**src/rtl/sqrt_job_ctrl.sv**
```systemverilog
`default_nettype none
// ============================================================================
// Module   : sqrt_job_ctrl
// Summary  : Tagged-request sequencer in front of a Newton-Raphson sqrt core.
// Revision : 1.0  initial release
// ============================================================================
module sqrt_job_ctrl #(
    parameter int WIDTH   = 32,
    parameter int TAG_W   = 4,
    parameter int DEPTH   = 4,
    parameter int TIMEOUT = 64
) (
    input  logic                     clk,
    input  logic                     rst_n,
    input  logic                     i_in_valid,
    output logic                     o_in_ready,
    input  logic [WIDTH-1:0]         i_in_x,
    input  logic [TAG_W-1:0]         i_in_tag,
    output logic                     o_sq_start,
    output logic [WIDTH-1:0]         o_sq_x,
    input  logic [WIDTH-1:0]         i_sq_y,
    input  logic                     i_sq_done,
    input  logic                     i_sq_error,
    output logic                     o_out_valid,
    input  logic                     i_out_ready,
    output logic [WIDTH-1:0]         o_out_y,
    output logic [TAG_W-1:0]         o_out_tag,
    output logic                     o_out_error,
    output logic                     o_out_timeout,
    output logic                     o_fault,
    output logic                     o_busy,
    output logic [$clog2(DEPTH):0]   o_fifo_count
);

    localparam int c_AW = $clog2(DEPTH);
    localparam int c_CW = c_AW + 1;
    localparam int c_TW = $clog2(TIMEOUT);
    localparam logic [c_TW-1:0] c_TMAX = c_TW'(TIMEOUT - 1);
    localparam logic [c_CW-1:0] c_FULL = c_CW'(DEPTH);

    typedef enum logic [1:0] {
        S_IDLE  = 2'd0,
        S_ISSUE = 2'd1,
        S_WAIT  = 2'd2,
        S_RESP  = 2'd3
    } state_t;

    state_t             r_state;
    state_t             w_state_nxt;
    logic [WIDTH-1:0]   r_mem_x   [DEPTH];
    logic [TAG_W-1:0]   r_mem_tag [DEPTH];
    logic [c_AW-1:0]    r_wr_ptr;
    logic [c_AW-1:0]    r_rd_ptr;
    logic [c_CW-1:0]    r_count;
    logic [c_TW-1:0]    r_timer;
    logic [WIDTH-1:0]   r_sq_x;
    logic [WIDTH-1:0]   r_out_y;
    logic [TAG_W-1:0]   r_out_tag;
    logic               r_out_error;
    logic               r_out_timeout;
    logic               r_fault;
    logic               r_live;
    logic               w_push;
    logic               w_pop;
    logic               w_empty;
    logic               w_head_small;
    logic [WIDTH-1:0]   w_head_x;
    logic [TAG_W-1:0]   w_head_tag;

    // r_live keeps in_ready low while reset is asserted and for the first cycle after.
    assign w_empty      = (r_count == '0);
    assign o_in_ready   = r_live & (r_count != c_FULL) & ~r_fault;
    assign w_push       = i_in_valid & o_in_ready;
    assign w_head_x     = r_mem_x[r_rd_ptr];
    assign w_head_tag   = r_mem_tag[r_rd_ptr];
    // The core's first guess is x>>1, which is zero for these operands.
    assign w_head_small = (w_head_x == '0) | (w_head_x == WIDTH'(1));

    assign o_sq_start    = (r_state == S_ISSUE);
    assign o_sq_x        = r_sq_x;
    assign o_out_valid   = (r_state == S_RESP);
    assign o_out_y       = r_out_y;
    assign o_out_tag     = r_out_tag;
    assign o_out_error   = r_out_error;
    assign o_out_timeout = r_out_timeout;
    assign o_fault       = r_fault;
    assign o_busy        = (r_state != S_IDLE) | ~w_empty;
    assign o_fifo_count  = r_count;

    always_ff @(posedge clk) begin
        if (w_push) begin
            r_mem_x[r_wr_ptr]   <= i_in_x;
            r_mem_tag[r_wr_ptr] <= i_in_tag;
        end
    end

    always_ff @(posedge clk or negedge rst_n) begin
        if (!rst_n) begin
            r_wr_ptr <= '0;
            r_rd_ptr <= '0;
            r_count  <= '0;
            r_live   <= 1'b0;
        end else begin
            r_live <= 1'b1;
            if (w_push) r_wr_ptr <= r_wr_ptr + 1'b1;
            if (w_pop)  r_rd_ptr <= r_rd_ptr + 1'b1;
            case ({w_push, w_pop})
                2'b10:   r_count <= r_count + 1'b1;
                2'b01:   r_count <= r_count - 1'b1;
                default: r_count <= r_count;
            endcase
        end
    end

    always_ff @(posedge clk or negedge rst_n) begin
        if (!rst_n) r_state <= S_IDLE;
        else        r_state <= w_state_nxt;
    end

    always_comb begin
        w_state_nxt = r_state;
        w_pop       = 1'b0;
        case (r_state)
            S_IDLE: begin
                if (!w_empty && !r_fault) begin
                    w_pop       = 1'b1;
                    w_state_nxt = w_head_small ? S_RESP : S_ISSUE;
                end
            end
            S_ISSUE: w_state_nxt = S_WAIT;
            S_WAIT: begin
                if (i_sq_done || (r_timer == c_TMAX)) w_state_nxt = S_RESP;
            end
            S_RESP: begin
                if (i_out_ready) w_state_nxt = S_IDLE;
            end
            default: w_state_nxt = S_IDLE;
        endcase
    end

    always_ff @(posedge clk or negedge rst_n) begin
        if (!rst_n) begin
            r_timer       <= '0;
            r_sq_x        <= '0;
            r_out_y       <= '0;
            r_out_tag     <= '0;
            r_out_error   <= 1'b0;
            r_out_timeout <= 1'b0;
            r_fault       <= 1'b0;
        end else begin
            if (w_pop) begin
                r_sq_x    <= w_head_x;
                r_out_tag <= w_head_tag;
                if (w_head_small) begin
                    r_out_y     <= w_head_x;
                    r_out_error <= 1'b0;
                end
            end
            case (r_state)
                S_ISSUE: r_timer <= '0;
                S_WAIT: begin
                    if (i_sq_done) begin
                        r_out_y     <= i_sq_error ? '0 : i_sq_y;
                        r_out_error <= i_sq_error;
                    end else if (r_timer == c_TMAX) begin
                        r_out_y       <= '0;
                        r_out_error   <= 1'b0;
                        r_out_timeout <= 1'b1;
                        r_fault       <= 1'b1;
                    end else begin
                        r_timer <= r_timer + 1'b1;
                    end
                end
                S_RESP: begin
                    if (i_out_ready) begin
                        r_out_error   <= 1'b0;
                        r_out_timeout <= 1'b0;
                    end
                end
                default: ;
            endcase
        end
    end

endmodule
`default_nettype wire

```
**config.mk**
```make
export PLATFORM = asap7
export DESIGN_NAME = sqrt_job_ctrl
export DESIGN_NICKNAME = d
export VERILOG_FILES = /design/src/rtl/sqrt_job_ctrl.sv
export SDC_FILE = /design/constraint.sdc
export NUM_CORES = 1
export LEC_CHECK = 0
export BUFFER_PORTS_ARGS = -buffer_cell BUFx2_ASAP7_75t_R
export CAP_MARGIN = 20
export CORE_MARGIN = 1.5
export CORE_UTILIZATION = 51
export CORNER = BC
export CTS_CLUSTER_DIAMETER = 25
export DETAILED_ROUTE_END_ITERATION = 10
export PLACE_DENSITY = 0.8
export SKIP_CTS_REPAIR_TIMING = 1
export SLEW_MARGIN = 20
export SYNTH_ARGS = -nofsm -noshare
export SYNTH_HDL_FRONTEND = slang
export SYNTH_SLANG_ARGS = --single-unit
```
**constraint.sdc**
```tcl
# times in ps, capacitances in fF
create_clock -name clk -period 460 [get_ports clk]
set_input_delay 46 -clock clk [delete_from_list [all_inputs] [get_ports clk]]
set_output_delay 46 -clock clk [all_outputs]
set_load 1 [all_outputs]
```
==> results.cfg <==
[run_status]
status = complete, no violations

[synth]
netlist_top_cells_count = 159 x AO21x1, 148 x INVx1, 144 x DFFHQNx1
ys_seq_area_frac = 0.505
ys_ff_latch = 231
synth_area_leader_cell = DFFHQNx1
synth_flop_cell = DFFHQNx1
yosys_warnings = 1
synth_area_um2 = 149
synth_top_cell_area_share = 0.283
synth.most_common_cell = AO21x1
synth_cells = 1096
ys_types = 29
avgSynthCellArea_um2 = 0.136
synthTopCellsByArea = DFFHQNx1 28%, DFFASRHQNx1 22%, AO21x1 9.4%
async_flop_share = 0.377

[worst_setup_path]
cp_cell_sequence = INVx1 > OA211x2 > OR4x1 > OR5x1 > OR4x1 > OR2x6 > AO32x1 > BUFx2
cp-start-kind = register
critPathMaxFanout = 36
crit_slowest_cell = OA211x2
cp_top_family = simple AND/OR/NAND/NOR gates
crit_top_cell = OR4x1
cp-end-kind = register
cp.arrival_ps = 422
worst-path-buf-inv = 2
criticalPathCategory = register to register
cpPeakStageDelay_ps = 63
crit_required_ps = 528

[detailed_routing]
remaining_drc_errors = 0
wl_m2_um = 1260
wl_per_cell_um = 2.05
routed_wl_um = 3190
drtPass1Iterations = 4
wl_m4_um = 393
drt_iter0_drc = 267
wl_m3_um = 1440
ant_nets = 0
vias = 10884
via_per_inst = 6.97

[floorplan]
coreArea_um2 = 285
pin_count = 152
die_y_um = 20.1
die_area_um2 = 403
fp.dieW_um = 20.1
core.rowCount = 62
initial_core_util = 0.522

[sta]
hold_viol_final = 0
drv_slew = 0
max_freq_mhz = 2820
finalCritPeriodShare = 0.770
tightest_slew_ps = 262
slew_headroom = 0.180
skew_ps = 6.13
tns_ps = 0
setup_viol = 0
rsz0062_at_grt = false
min_period_ps = 354

[clock_network]
root_buffer = BUFx4
cts.sinks = 231
clock_latency_ps = 73
cts_max_level = 1
tritoncts = built
cts_buffers = 26
path_clk_slew_ps = 13
cts_buffer_depth = 3

[final_layout]
drive_above_1_share = 0.356
nNetsFinal = 1492
fin_cells = 1561
area_growth_pct = 19.8
antennaDiodeCount = 0

[power_and_ir_drop]
power.share.clock = 0.367
ir_worst_vdd_mv = 3.06
pwr-share-comb = 0.174
p_per_area_nw_per_um2 = 9860
intPower_mw = 1.31
p_leak_nw = 111
switching_share = 0.256
power.net_switching_mw = 0.450
p_seq_frac = 0.459

[place]
place_inst = 1394
gp_congestion = 0.576
dp.final_hpwl_um = 2100
portBuffers = 151

[global_routing]
grt_pass1_wl_um = 4720
grt_max_degree = 101
grt_remaining_overflow = 0
grt_usage = 0.0877
grt_pass1_vias = 8882

[worst_hold_path]
hold_class = primary input to register

[run]
max-cap-violations = 0
registers in the layout (all words and copies together), names as in the netlist:
register	flops
r_mem_x	128
o_out_timeout	1
o_fault	1
o_out_y	32
o_out_error	1
r_rd_ptr	2
o_fifo_count	3
r_wr_ptr	2
r_timer	6
r_state	2
o_out_tag	4
r_live	1
o_sq_x	32
r_mem_tag	16
logic make-up (layout without fill, tap and decap cells):
group,Yosys count,in the layout,share of synthesized area
flops,231,231,0.505
other cells,1,88,0.000294
simple gates,318,318,0.191
compound gates,316,316,0.213
xor+xnor,8,8,0.00863
buf+inv,222,476,0.0828
final timing paths:
kind	to	start	slack [ps]	cells past startpoint
setup reg to reg	o_out_error	r_rd_ptr[0]	106	8
setup / recovery	o_out_error	r_rd_ptr[0]	106	8
min in group asynchronous	r_timer[0]	rst_n	4	1
hold reg to reg	r_timer[3]	r_timer[3]	41	1
hold / removal	r_mem_x[0][0]	i_in_x[0]	4	3
max in group asynchronous	o_fifo_count[1]	rst_n	374	2
per-layer routing:
| layer | global-route usage | up-vias | part of all wire |
|---|---|---|---|
| M1 | - | 4175 | - |
| M2 | 0.232 | 5839 | 0.40 |
| M3 | 0.158 | 770 | 0.45 |
| M4 | 0.0196 | 98 | 0.12 |
| M5 | 0.0222 | 2 | 0.030 |
| M6 | 0 | 0 | 0 |
| M7 | 0 | - | 0 |
placed cells by master, fill, tap and decap left out, types with 2 or more instances in the layout:
cell and count:
XNOR2x2 8, OR2x2 26, BUFx2 278, BUFx12 4, INVx2 2, NAND2x1 70
DFFHQNx1 144, AND2x2 43, OR3x1 31, OR4x1 15, AOI21x1 3, BUFx6f 4
DFFASRHQNx1 87, BUFx4f 3, AO32x1 34, NOR2x1 116, BUFx4 3, OAI21x1 14
OR5x1 4, AND3x2 2, OA211x2 63, AND3x1 7, BUFx3 5, TIEHIx1 88
AO21x1 159, OA21x2 42, INVx1 149, BUFx8 27
power by group through the flow:
stage	Combinational, mW	Clock [mW]	Sequential (mW)
after global routing	0.320	0.672	0.810
after global placement	0.272	0	0.826
after floorplan	0.180	0	0.817
after detailed placement	0.276	0	0.827
after CTS	0.276	0.647	0.806
final	0.305	0.645	0.807
stage by stage:
stage / cell area [µm²] / worst slack, ps / power (mW) / hold slack [ps] / utilization
floorplan: 152 / 190 / 0.997 / 29.1 / -
global placement: 162 / 124 / 1.10 / 39.4 / 0.570
detailed placement: 162 / 122 / 1.10 / 39.5 / 0.570
CTS: 169 / 117 / 1.73 / -18.7 / 0.595
global route: 178 / 98.1 / 1.80 / -0.119 / 0.625
finish: 178 / 106 / 1.76 / 3.80 / 0.625
worst register-to-register path: stages, from the launching register on:
cell	delay, ps
DFFASRHQNx1	43
INVx1	62
OA211x2	69
OR4x1	29
OR5x1	33
OR4x1	39
OR2x6	33
AO32x1	30
BUFx2	13
final cells by class:
class,instances,area (µm²)
tie,88,3.85
multi-input combinational,642,61.3
clock inverter,2,0.102
timing repair buffer,280,20.8
clock buffer,45,6.94
tap,124,3.62
sequential,231,75.0
fill,1376,107
inverter,149,6.53
(Power assumes the default switching activity.)
